### config.mk
export PLATFORM = ihp-sg13g2
export DESIGN_NAME = seg_display_scheduler
export DESIGN_NICKNAME = d
export VERILOG_FILES = /design/src/rtl/seg_display_pkg.sv /design/src/rtl/rr_pick4.sv /design/src/rtl/seg_display_scheduler.sv
export SDC_FILE = /design/constraint.sdc
export NUM_CORES = 1
export LEC_CHECK = 0
export ABC_CLOCK_PERIOD_IN_PS = 2200
export BUFFER_PORTS_ARGS = -buffer_cell sg13g2_buf_4
export CAP_MARGIN = 0
export CORE_ASPECT_RATIO = 1.5
export CORE_MARGIN = 20
export CORE_UTILIZATION = 55
export CTS_CLUSTER_SIZE = 5
export DETAILED_ROUTE_END_ITERATION = 8
export GPL_ROUTABILITY_DRIVEN = 0
export PLACE_DENSITY = 0.84
export SYNTH_ARGS = -nofsm -noshare
export SYNTH_HDL_FRONTEND = slang
export SYNTH_SLANG_ARGS = --single-unit
### constraint.sdc
create_clock -name i_clk -period 2.2 [get_ports i_clk]
set_input_delay 0.44 -clock i_clk [delete_from_list [all_inputs] [get_ports i_clk]]
set_output_delay 0.44 -clock i_clk [all_outputs]
set_load 0.01 [all_outputs]
### src/rtl/seg_display_pkg.sv
// Shared types and constants for the seven-segment display scheduler.
package seg_display_pkg;

  localparam int unsigned NUM_SRC = 4;
  localparam int unsigned DATA_W  = 16;

  // Word driven when no source has been granted yet.
  localparam logic [DATA_W-1:0] BLANK_CODE = '0;

  typedef enum logic [1:0] {
    StIdle   = 2'd0,
    StSelect = 2'd1,
    StShow   = 2'd2
  } state_e;

  function automatic logic [NUM_SRC-1:0] onehot4(input logic [1:0] idx);
    return NUM_SRC'(1) << idx;
  endfunction

endpackage

### src/rtl/rr_pick4.sv
// Combinational 4-way round-robin picker; the last grant has lowest priority.
module rr_pick4 (
  input  logic [3:0] req_i,
  input  logic [1:0] last_i,
  output logic [1:0] pick_o,
  output logic       any_o
);

  // Walk from the farthest candidate to the nearest so the nearest request wins.
  always_comb begin
    pick_o = last_i;
    for (int i = 4; i >= 1; i--) begin
      if (req_i[last_i + 2'(i)]) pick_o = last_i + 2'(i);
    end
  end

  assign any_o = |req_i;

endmodule

### src/rtl/seg_display_scheduler.sv
// Round-robin time-sharing of the 4-digit display among four requesters,
// holding each grant for a programmable dwell period.
module seg_display_scheduler
  import seg_display_pkg::*;
#(
  parameter int unsigned DWELL_CYCLES = 50_000_000,
  parameter int unsigned CNT_W        = 26
) (
  input  logic                        i_clk,
  input  logic                        i_reset,
  input  logic [NUM_SRC-1:0]          i_Req,
  input  logic [NUM_SRC*DATA_W-1:0]   i_Data,
  input  logic                        i_Lock,
  output logic [NUM_SRC-1:0]          o_Ack,
  output logic [DATA_W-1:0]           o_Data,
  output logic [1:0]                  o_Active_Source,
  output logic                        o_Blank
);

  localparam logic [CNT_W-1:0] CntMax = CNT_W'(DWELL_CYCLES - 1);

  state_e            state_q;
  logic [1:0]        last_src_q;
  logic [CNT_W-1:0]  cnt_q;

  logic [1:0]        pick;
  logic              any_req;
  logic [DATA_W-1:0] pick_word;
  logic [DATA_W-1:0] active_word;
  logic              other_req;
  logic              dwell_done;

  rr_pick4 u_pick (
    .req_i  (i_Req),
    .last_i (last_src_q),
    .pick_o (pick),
    .any_o  (any_req)
  );

  assign pick_word   = i_Data[{pick, 4'b0000} +: DATA_W];
  assign active_word = i_Data[{o_Active_Source, 4'b0000} +: DATA_W];
  assign other_req   = |(i_Req & ~onehot4(o_Active_Source));
  assign dwell_done  = (cnt_q == CntMax);

  always_ff @(posedge i_clk or posedge i_reset) begin
    if (i_reset) begin
      state_q         <= StIdle;
      last_src_q      <= 2'd3;
      cnt_q           <= '0;
      o_Ack           <= '0;
      o_Data          <= BLANK_CODE;
      o_Active_Source <= 2'd0;
      o_Blank         <= 1'b1;
    end else begin
      o_Ack <= '0;
      unique case (state_q)
        StIdle: begin
          o_Blank <= 1'b1;
          if (|i_Req) state_q <= StSelect;
        end
        StSelect: begin
          if (any_req) begin
            state_q         <= StShow;
            o_Active_Source <= pick;
            last_src_q      <= pick;
            o_Ack           <= onehot4(pick);
            cnt_q           <= '0;
            o_Blank         <= 1'b0;
            o_Data          <= pick_word;
          end else begin
            state_q <= StIdle;
            o_Blank <= 1'b1;
          end
        end
        StShow: begin
          o_Blank <= 1'b0;
          o_Data  <= active_word;
          cnt_q   <= dwell_done ? cnt_q : cnt_q + 1'b1;
          // A dropped request releases the display even while locked.
          if (!i_Req[o_Active_Source]) begin
            state_q <= StSelect;
          end else if (i_Lock) begin
            state_q <= StShow;
          end else if (dwell_done) begin
            if (other_req) state_q <= StSelect;
            else           cnt_q   <= '0;
          end
        end
        default: state_q <= StIdle;
      endcase
    end
  end

endmodule

# After elaboration in Yosys (flattened, before gate mapping)

Cells that the tools add are included.

Reduce and logical (&&, ||, !) cells: 8
Multiplexer cells: 31
Add/sub/neg operators: 4
Eq/ne operators: 7
Bitwise gates (word level): 2
$lt $le $gt $ge: 4
Shifts and indexed selects: 4

Operators with widths:

| kind                    | number |
|---|---|
| $mux W26                | 6 |
| $shiftx A64 B7 Y16      | 2 |
| $pmux W26 S2            | 1 |
| $pmux W16 S2            | 1 |
| $add A26 B1 Y26 const B | 1 |
| $eq A26 B26 Y1 const B  | 1 |
| $mux W2                 | 9 |
| $mux W16                | 1 |
| $lt A2 B3 Y1 const B    | 4 |
| $bmux W1 S2             | 4 |
| $mux W4                 | 2 |
| $ne A4 B4 Y1 const B    | 2 |
| $reduce_or A4 Y1        | 2 |
| $shl A1 B2 Y4 const A   | 2 |
| $pmux W2 S3             | 1 |
| $mux W1                 | 5 |
| $add A2 B2 Y2 const B   | 2 |
| $and A4 B4 Y4           | 1 |
| $ne A2 B2 Y1 const B    | 2 |
| $not A4 Y4              | 1 |
| $reduce_and A2 Y1       | 2 |
| $pmux W1 S3             | 1 |
| $reduce_and A3 Y1       | 1 |
| $reduce_bool A3 Y1      | 1 |
| other kinds (5)         | 5 |

Logic and storage cells: 67
Output and inout bits: 23
Register bits after elaboration: 53
Bits of input ports: 71

# Logic depth before layout (Yosys ltp)

Gate-level depths: netlist of the first run.

Depth in word-level cells: 9
Depth in mapped cells: 8

# Hierarchy

From an unflattened synthesis of the first run, not the netlist that was laid out.

Cell total of the unflattened synthesis: 377
Area total of the unflattened synthesis: 6617.1 sq um

By module, submodules not included:

| module                | cells an instance | instances | area each (sq um) |
|---|---|---|---|
| seg_display_scheduler | 362               | 1         | 6464.7 |
| rr_pick4              | 15                | 1         | 152.4 |

# Worst setup path before layout of the first run

No wires, ideal clock.

Path type: input port to flip-flop
From: in i_Req[2]
To: reg o_Data[15]
Path buffers: 2
Data required time: 2.081 ns
Path slack: 0.685 ns
Data arrival time: 1.397 ns
Setup time: 0.119 ns
Cell stages on the path: 7
Cell sequence: buf_2 -> nand2b_1 -> a21oi_1 -> nor3_1 -> buf_2 -> mux4_1 -> a21o_1

Cells in the longest elaborated chain, start to end: 8
Elaborated cells on any way between the ends: 15
Classes of those cells: 1 x eq/ne; 1 x shift; 11 x mux; 2 x reduce/logical

Ends and longest elaborated chain:

| item                          | line                        | source |
|---|---|---|
| start, declared               | seg_display_scheduler.sv:11 | `input logic [NUM_SRC-1:0] i_Req,` |
| $bmux W1 S2                   | rr_pick4.sv:13              | `if (req_i[last_i + 2'(i)]) pick_o = last_i + 2'(i);` |
| $mux W1 (implied by the code) | rr_pick4.sv:13              |  |
| $mux W2 (3 in a row)          | rr_pick4.sv:13              |  |
| $shiftx A64 B7 Y16            | seg_display_scheduler.sv:40 | `assign pick_word = i_Data[{pick, 4'b0000} +: DATA_W];` |
| $mux W16                      | seg_display_scheduler.sv:62 | `if (any_req) begin` |
| $pmux W16 S2                  | seg_display_scheduler.sv:56 | `unique case (state_q)` |
| end signal, assigned          | seg_display_scheduler.sv:69 | `o_Data <= pick_word;` |
| end signal, assigned          | seg_display_scheduler.sv:77 | `o_Data <= active_word;` |
| end, declared                 | seg_display_scheduler.sv:15 | `output logic [DATA_W-1:0] o_Data,` |

Several ways; a longest one is shown, not always the timed one. The select of a mux whose other input is x is not followed.
A chain may end at the register's enable or synchronous reset.

# Worst setup path in the final report of the first run

From: reg o_Active_Source[1]
To: out o_Active_Source[1]

RTL lines:

| item                   | line                        | source |
|---|---|---|
| start, declared        | seg_display_scheduler.sv:16 | `output logic [1:0] o_Active_Source,` |
| start signal, assigned | seg_display_scheduler.sv:64 | `o_Active_Source <= pick;` |

No word-level cell between the ends.

==> results of run 1 <==
## area by class of cell
type                       count  share of cell area (%)
timing repair buffer         131                   19.93
inverter                      75                   4.989
clock buffer                   9                   1.596
clock inverter                 3                  0.1996
multi-input combinational    249                   41.55
sequential                    53                   31.73
## sequential cells by signal, summed over array words and instances, names as in the netlist
name,count
o_Active_Source,2
cnt_q,26
state_q,2
o_Blank,1
last_src_q,2
o_Data,16
o_Ack,4
## Yosys cell counts (2+ instances only)
cell      instances
nand3_1          15
nor2_1           14
nor3_1           17
mux2_1            3
or2_1            17
nand2_1          15
buf_2            11
nand2b_1          4
a22oi_1           3
inv_1            75
nor2b_1           4
nor4_2            2
a21o_1            5
nor3_2            2
o21ai_1          37
and3_1            2
or3_1             4
xor2_1            6
and2_1            6
and4_1            5
a21oi_1          27
buf_8             4
nor4_1            2
mux4_1           33
buf_1            16
buf_4             2
nand4_1          21
dfrbpq_1         53
## per-stage QoR
| stage | total power (µW) | hold WS [ns] |
|---|---|---|
| global route | 4176 | 0.3028 |
| CTS | 3993 | 0.2877 |
| finish | 3970 | 0.2861 |
| detailed placement | 3634 | 0.2717 |
| floorplan | 3069 | 0.2541 |
| global placement | 3584 | 0.2728 |
## power breakdown
part,internal (µW),switching [µW]
Clock,155,203
Combinational,1040,805
Sequential,1650,119
Total,2840,1130
## path summary, 6_finish.rpt
path                                    start                  to  slack [ns]  depth (start not counted)
max                        o_Active_Source[1]  o_Active_Source[1]        0.39                          4
min                                state_q[0]          state_q[0]        0.29                          1
max reg2reg                          cnt_q[2]           cnt_q[21]        0.58                          5
min reg2reg                        state_q[0]          state_q[0]        0.29                          1
max in group asynchronous             i_reset           cnt_q[11]        1.12                          5
min in group asynchronous             i_reset            o_Ack[2]        0.45                          2
## cell families after synthesis
logic type | Yosys count | synth area share, %
buffers and inverters | 108 | 11.08
multiplexers | 36 | 19.45
flip-flops | 53 | 38.50
AND/OR/NAND/NOR | 133 | 19.21
XOR/XNOR | 7 | 1.507
AO/OA/AOI/OAI | 73 | 10.25
## metal layers
| metal | up-vias | routed length (µm) | GRT usage, % | part of all wire (%) |
|---|---|---|---|---|
| Metal4 | 2 | 991 | 0.5612 | 6.8 |
| Metal1 | 1724 | - | - | - |
| Metal2 | 1520 | 7761 | 24.71 | 53 |
| Metal5 | - | 26 | 0 | 0.18 |
| Metal3 | 150 | 5734 | 11.80 | 40 |
==> run metrics, run 1 <==
final instance area 8183 µm²; cts repair resizes 0; cells after synthesis 410; Worst setup EP type primary output; Top Family by Delay on Critical Path buffers and inverters; htree depth 3; routed vias 3396; worst hold path type flip-flop to flip-flop; Post-Layout Cell Count 520; Total Routing Usage GR 8.801%; Setup Crit Path Kind flip-flop to primary output; Ys Warns 1; final core utilization 68.54%; Max FO, Critical Path 8; cell taking the most area after synthesis dfrbpq_1; outcome completed; initial antenna violation count 0; max_cap viols 0; Vias/cell 6.531; Crit path top cell by count buf_1; Static Leak 0.2942 µW; Fillers 545; RSZ-0062 raised after global routing no; Yosys cell types 33; total CTS buffers 9; Reg clk slew, reported paths 0.05 ns; arrival time worst endpoint 1.37 ns; syn avg cell area 16.45 µm²; crit path time final 1.806 ns; Die Ht 175.6 µm; grt ovf 0; CTS root buffer buf_4; crit start category flip-flop; Placed Cells incl. Taps 508; final setup margin 0.3943 ns; Inserted Diodes 0; pre-CTS WS 0.3671 ns; row count 35; post-synth top area share 38.50%; NumNets Final 590; die span in x 130.4 µm; setup TNS 0 ns; multi-input gate area in the final layout 3400 µm²; final wirelength 14.52 mm; Slew Viols, Final 0; P&R area growth vs syn 21.33%; FF+latch count, synth 53; slowest stage delay, CP 0.25 ns; commonest non-fill, non-tap cell in the layout buf_4; sequential cell area fraction in the yosys report 38.50%; Starting Density 56.49%; vias in the first global route 3372; prevailing post-synth register cell dfrbpq_1; # clock sinks 53; 1st-iter DRT viols 233; layout cell share with drive strength beyond 1 21.15%; cells along the critical path buf_1 -> buf_2 -> buf_1 -> buf_4; Placement Cell Area 8036 µm²; router iterations before antenna repair 4; Core Region 11940 µm²; f_max 0.5538 GHz; Synth Net Count 481; worst path bufs/invs 4; Post-DRT Antenna Nets 0; Slowest cell on crit path buf_1; routed wire length per instance 27.91 µm; post-CTS setup buffers 0; pwr dens 485.1 nW/µm²; die area 22900 µm²; most frequent cells in the layout buf_4 (102), inv_1 (78), dfrbpq_1 (53), o21ai_1 (37), buf_1 (35); tap cells 0; CTS Hold Bufs 0; setup violators final 0; Req. time, crit path 1.76 ns; CTS tree built; period utilization 82.08%; Max IR drop VDD 4.652 mV; Port Buffer Count 93; CTS Buffer Depth 2; Area contributors post-synth dfrbpq_1 (38%), mux4_1 (19%), inv_1 (6.1%); Final Hold Vio Count 0; Slew HR 84.94%; Final Skew 0.005602 ns; first-pass GRT wire length 22.57 mm; max-fanout violation count 0; FF/Latch Area 2596 µm²; IO Count 94; largest net degree at the start of global routing 9; HPWL after detailed placement 11.88 mm; Worst-Margin Slew 0.3775 ns; Worst-Skew Late Latency 0.23 ns; Syn Std Cell Area 6744 µm²; # DRC 0
Note: power is estimated with default switching activity, not from simulation.
==> inputs of run 2 (changes only) <==
--- a/config.mk
+++ b/config.mk
@@ -5,16 +5,16 @@
 export SDC_FILE = /design/constraint.sdc
 export NUM_CORES = 1
 export LEC_CHECK = 0
-export ABC_CLOCK_PERIOD_IN_PS = 2200
+export ABC_CLOCK_PERIOD_IN_PS = 1600
 export BUFFER_PORTS_ARGS = -buffer_cell sg13g2_buf_4
 export CAP_MARGIN = 0
 export CORE_ASPECT_RATIO = 1.5
 export CORE_MARGIN = 20
-export CORE_UTILIZATION = 55
+export CORE_UTILIZATION = 51
 export CTS_CLUSTER_SIZE = 5
 export DETAILED_ROUTE_END_ITERATION = 8
 export GPL_ROUTABILITY_DRIVEN = 0
-export PLACE_DENSITY = 0.84
+export PLACE_DENSITY = 0.82
 export SYNTH_ARGS = -nofsm -noshare
 export SYNTH_HDL_FRONTEND = slang
 export SYNTH_SLANG_ARGS = --single-unit
==> constraint.sdc (replaced) <==
create_clock -name i_clk -period 1.6 [get_ports i_clk]
set_input_delay 0.32 -clock i_clk [delete_from_list [all_inputs] [get_ports i_clk]]
set_output_delay 0.32 -clock i_clk [all_outputs]
set_load 0.01 [all_outputs]
==> run 2 against run 1 <==
Compared with the run above: first-iteration DRC count is 9.4% lower; via count is 1.7% lower; combinational power is 40% higher; total power is 39% higher; sequential power is 38% higher; sequential cell count stayed put; critical endpoint is now cnt_q[21]; largest cell class unchanged; largest power group unchanged; highest routed layer is now Metal4.
==> run metrics, run 2 (same netlist as run 1, synthesis figures left out) <==
outcome completed (unchanged); Port Buffer Count 93 (unchanged); Slew Viols, Final 0 (unchanged); first-pass GRT wire length 23.32 mm (was 22.57 mm); Die Ht 180.8 µm (was 175.6 µm); period utilization 93.89%; CTS Buffer Depth 2 (unchanged); max-fanout violation count 0 (unchanged); Vias/cell 6.310 (was 6.531); largest register by flop count cnt_q (unchanged); routed wire length per instance 27.86 µm (was 27.91 µm); crit start category flip-flop (unchanged); Setup Crit Path Kind flip-flop to flip-flop (was flip-flop to primary output); arrival time worst endpoint 1.61 ns (was 1.37 ns); max reg flops 26 (unchanged); largest net degree at the start of global routing 9 (unchanged); die area 24210 µm² (was 22900 µm²); Fin Hold WS 0.3090 ns (was 0.2861 ns); Static Leak 0.3389 µW (was 0.2942 µW); P&R area growth vs syn 22.52% (was 21.33%); total CTS buffers 9 (unchanged); commonest non-fill, non-tap cell in the layout buf_4 (unchanged); # clock sinks 53 (unchanged); Req. time, crit path 1.71 ns (was 1.76 ns); vias in the first global route 3453 (was 3372); Reg clk slew, reported paths 0.05 ns (about the same); 1st-iter DRT viols 211 (was 233); top flop regs cnt_q x26, o_Data x16, o_Ack x4 (unchanged); Slew HR 86.69% (was 84.94%); Max IR drop VDD 6.452 mV (was 4.652 mV); setup TNS 0 ns (unchanged); grt ovf 0 (unchanged); router iterations before antenna repair 4 (unchanged); RSZ-0062 raised after global routing no (unchanged); Worst-Skew Late Latency 0.24 ns (was 0.23 ns); initial antenna violation count 0 (unchanged); CTS Hold Bufs 0 (unchanged); routed vias 3338 (was 3396); NumNets Final 599 (was 590); cts repair resizes 0 (unchanged); htree depth 3 (unchanged); pwr dens 669.5 nW/µm² (was 485.1 nW/µm²); most frequent cells in the layout buf_4 (103), inv_1 (78), dfrbpq_1 (53), buf_1 (39), o21ai_1 (37) (was buf_4 (102), inv_1 (78), dfrbpq_1 (53), o21ai_1 (37), buf_1 (35)); crit path time final 1.502 ns; die span in x 133.9 µm (was 130.4 µm); Final Skew 0.007143 ns (was 0.005602 ns); Post-DRT Antenna Nets 0 (unchanged); final wirelength 14.74 mm (was 14.52 mm); Worst-Margin Slew 0.3337 ns (was 0.3775 ns); HPWL after detailed placement 12.03 mm (was 11.88 mm); worst hold path type flip-flop to flip-flop (unchanged); post-CTS setup buffers 0 (unchanged); max_cap viols 0 (unchanged); Starting Density 52.95% (was 56.49%); tap cells 0 (unchanged); IO Count 94 (unchanged); CTS tree built (unchanged); Total Routing Usage GR 8.559% (was 8.801%); setup violators final 0 (unchanged); f_max 0.6657 GHz; Final Hold Vio Count 0 (unchanged); Worst setup EP type flip-flop (was primary output); Max FO, Critical Path 8 (unchanged); Inserted Diodes 0 (unchanged); row count 36 (was 35); layout cell share with drive strength beyond 1 21.74% (was 21.15%); Core Region 12740 µm² (was 11940 µm²); CTS root buffer buf_4 (unchanged); # DRC 0 (unchanged)
-- run 2: worst max-delay path, stage by stage (launching register included) --
cell and delay, ns:
dfrbpq_1 0.22, nand3_1 0.21, nor4_2 0.33, buf_2 0.21
nand4_1 0.16, and2_1 0.12, nor4_2 0.12
-- run 2: metrics by stage --
step	setup WS, ns	area (µm²)	cells	total power, µW	util (%)
floorplan	0.1442	6744	410	4220	-
global placement	0.1608	8116	517	4969	63.72
detailed placement	0.09831	8116	517	5053	63.72
CTS	0.1158	8263	529	5551	64.87
global route	0.01419	8263	529	5804	64.87
finish	0.09784	8263	529	5532	64.87
-- run 2: path summary, 6_finish.rpt --
path,startpoint,to,slack (ns),cells past startpoint
setup / recovery,cnt_q[0],cnt_q[21],0.1,6
hold / removal,state_q[0],state_q[0],0.31,1
setup reg to reg,cnt_q[0],cnt_q[21],0.1,6
hold reg to reg,state_q[0],state_q[0],0.31,1
max in group asynchronous,i_reset,o_Ack[2],0.79,4
min in group asynchronous,i_reset,o_Data[11],0.44,2
-- run 2: metal layers --
layer | part of all wire [%] | up-vias | GRT usage (%) | wire length [µm]
Metal1 | - | 1737 | - | -
Metal2 | 57 | 1513 | 23.47 | 8332
Metal3 | 40 | 88 | 11.74 | 5884
Metal4 | 3.5 | 0 | 0.4205 | 523
Metal5 | 0 | - | 0 | 0
-- run 2: cell type report --
cell class	count	area (µm²)
flip-flops and latches	53	2596
fillers	618	4474
inverters	75	408.2
clock buffers	9	130.6
multi-input cells	249	3400
clock inverters	3	16.33
repair buffers	140	1711
-- run 2: power by group --
part	total (µW)	switching [µW]	internal [µW]
sequential	2450	182	2270
clock	505	292	213
combinational	2580	1130	1450
==> inputs of run 3 (changes only) <==
--- a/config.mk
+++ b/config.mk
@@ -14,7 +14,8 @@
 export CTS_CLUSTER_SIZE = 5
 export DETAILED_ROUTE_END_ITERATION = 8
 export GPL_ROUTABILITY_DRIVEN = 0
-export PLACE_DENSITY = 0.82
+export GPL_TIMING_DRIVEN = 0
+export PLACE_DENSITY = 0.79
 export SYNTH_ARGS = -nofsm -noshare
 export SYNTH_HDL_FRONTEND = slang
 export SYNTH_SLANG_ARGS = --single-unit
==> run 3 against run 2 <==
Compared with the run above: die area is the same; sequential cell count stayed put; via count increased by 6.4%; worst hold slack got worse by 0.0012 ns; clock power is essentially flat; cell count increased by 3.8%; largest power group unchanged.
==> run metrics, run 3 (same netlist as run 1, synthesis figures left out) <==
outcome completed (unchanged); hold worst-path end state_q[0] (unchanged); initial antenna violation count 0 (unchanged); part of the power in registers 42.1% (was 44.3%); IO Count 94 (unchanged); min-delay src state_q[0] (unchanged); Worst-Margin Slew 0.3378 ns (was 0.3337 ns); Max FO, Critical Path 8 (unchanged); Max IR drop VDD 6.178 mV (was 6.452 mV); Post-DRT Antenna Nets 0 (unchanged); largest register by flop count cnt_q (unchanged); Fillers 635 (was 618); vias in the first global route 3533 (was 3453); hold path depth 1 (unchanged); Slew HR 86.53% (was 86.69%); commonest non-fill, non-tap cell in the layout buf_4 (unchanged); Setup Crit Path Kind primary input to flip-flop (was flip-flop to flip-flop); Net Switching 1699 µW (was 1601 µW); f_max 0.6593 GHz (was 0.6657 GHz); first-pass GRT wire length 24.84 mm (was 23.32 mm); Metal2 WL 8.810 mm (was 8.332 mm); Port Buffer Count 90 (was 93); Final Skew 0.007388 ns (was 0.007143 ns); Worst setup EP type flip-flop (unchanged); HPWL after detailed placement 13.23 mm (was 12.03 mm); CTS tree built (unchanged); row count 36 (unchanged); Metal4 WL 1.026 mm (was 523 µm); worst hold path type flip-flop to flip-flop (unchanged); NumNets Final 619 (was 599); Final Hold Vio Count 0 (unchanged); Clk network pwr share 8.8% (was 9.1%); most frequent cells in the layout buf_4 (105), inv_1 (78), dfrbpq_1 (53), buf_1 (43), o21ai_1 (37) (was buf_4 (103), inv_1 (78), dfrbpq_1 (53), buf_1 (39), o21ai_1 (37)); Reg clk slew, reported paths 0.05 ns (about the same); total internal power 4010 µW (was 3930 µW); Starting Density 52.95% (unchanged); die area 24210 µm² (unchanged); Worst-Skew Late Latency 0.24 ns (about the same); P&R area growth vs syn 26.55% (was 22.52%); end of the worst register-to-register path o_Data[0] (was cnt_q[21]); Reg-to-Reg Start o_Active_Source[0] (was cnt_q[0]); layout cell share with drive strength beyond 1 24.23% (was 21.74%); setup violators final 0 (unchanged); flop-to-flop setup slack 0.08 ns (was 0.1 ns); largest net degree at the start of global routing 9 (unchanged); die span in x 133.9 µm (unchanged); max reg flops 26 (unchanged); Power Total 5709 µW (was 5532 µW); crit start category primary input (was flip-flop); period utilization 94.79% (was 93.89%); Sw Ratio 29.77% (was 28.95%); CTS Buffer Depth 2 (unchanged); total CTS buffers 9 (unchanged); 1st-iter DRT viols 241 (was 211); max-fanout violation count 0 (unchanged); final instance area 8535 µm² (was 8263 µm²); Placement Cell Area 8275 µm² (was 8116 µm²); Req. time, crit path 1.71 ns (about the same); htree depth 3 (unchanged); tap cells 0 (unchanged); max_cap viols 0 (unchanged); top flop regs cnt_q x26, o_Data x16, o_Ack x4 (unchanged); arrival time worst endpoint 1.62 ns (was 1.61 ns); Slew Viols, Final 0 (unchanged); Vias/cell 6.466 (was 6.310); Static Leak 0.3207 µW (was 0.3389 µW); # DRC 0 (unchanged); Inserted Diodes 0 (unchanged); Core Region 12740 µm² (unchanged); routed wire length per instance 29.44 µm (was 27.86 µm); CTS Hold Bufs 0 (unchanged); routed wl Metal3 6.313 mm (was 5.884 mm); # clock sinks 53 (unchanged); router iterations before antenna repair 4 (unchanged); Top Metal Used Metal5 (was Metal4); pwr dens 668.9 nW/µm² (was 669.5 nW/µm²); routed vias 3550 (was 3338); grt ovf 0 (unchanged); final wirelength 16.16 mm (was 14.74 mm); Die Ht 180.8 µm (unchanged); crit path time final 1.517 ns (was 1.502 ns); CTS root buffer buf_4 (unchanged); Total Routing Usage GR 9.292% (was 8.559%); combinational cell fraction of total power 49.1% (was 46.6%); cell count of the worst reg-to-reg path 9 (was 6)
-- run 3: changes by cell type in the layout (fill, tap and decap cells not counted) --
cell    before  now
buf_2        7   16
buf_4      103  105
nor4_2       2    3
nor2_2       0    1
nor4_1       2    1
buf_8        0    5
nor2_1      14   13
buf_1       39   43
-- run 3: worst max path at each step --
stage / from / endpoint / slack (ns) / depth (start not counted)
after floorplan: i_reset / cnt_q[0] / 0.14 / 1
after global placement: i_reset / cnt_q[24] / -0.28 / 2
after detailed placement: i_Req[3] / o_Data[15] / -0.27 / 9
after CTS: o_Active_Source[0] / o_Data[1] / 0.02 / 9
after global routing: o_Active_Source[0] / state_q[0] / -0.02 / 9
final: i_Req[3] / o_Active_Source[1] / 0.08 / 9
-- run 3: layer usage --
layer   up-vias  track usage [%]
Metal1     1794                -
Metal2     1627            25.46
Metal5        -                0
Metal3      127            12.79
Metal4        2           0.4205
-- run 3: worst max-delay path, stage by stage --
cell	delay [ns]
buf_2	0.06
buf_1	0.16
nor4_2	0.09
nor3_1	0.16
buf_1	0.14
buf_1	0.19
buf_1	0.18
buf_1	0.21
a21oi_1	0.11
-- run 3: power by group through the flow --
stage                     combinational, µW  clock [µW]  sequential [µW]
after floorplan                        1780           0             2440
final                                  2800         505             2400
after global placement                 2580           0             2420
after detailed placement               2780           0             2430
after global routing                   2990         557             2420
after CTS                              2790         514             2400
-- run 3: stage by stage --
step           hold WS, ns  cells   TNS, ns  util (%)  worst slack (ns)
2_1_floorplan       0.2541    410         0         -            0.1442
3_3_place_gp        0.2715    500    -14.29     63.21           -0.2828
3_5_place_dp        0.2794    531    -5.838     64.97           -0.2652
4_1_cts             0.2936    544         0     66.25           0.01534
5_1_grt             0.3357    549  -0.02487     67.01          -0.02487
6_report            0.3078    549         0     67.01           0.08328
-- run 3: final cells by class --
class | count | area (µm²) | share of cell area [%]
multi-input cells | 249 | 3415 | 40.01
repair buffers | 127 | 1629 | 19.09
clock buffers | 9 | 130.6 | 1.531
clock inverters | 3 | 16.33 | 0.1913
inverters | 75 | 408.2 | 4.783
plain buffers | 33 | 339.3 | 3.975
flip-flops and latches | 53 | 2596 | 30.42
-- run 3: timing repair --
| action | in CTS | in global routing |
|---|---|---|
| resized for setup | 5 | 5 |
| setup endpoints to repair | 33 | 33 |
| setup buffers | 1 | 5 |
| pin swaps | 1 | 3 |
| hold endpoints to repair | 0 | 0 |
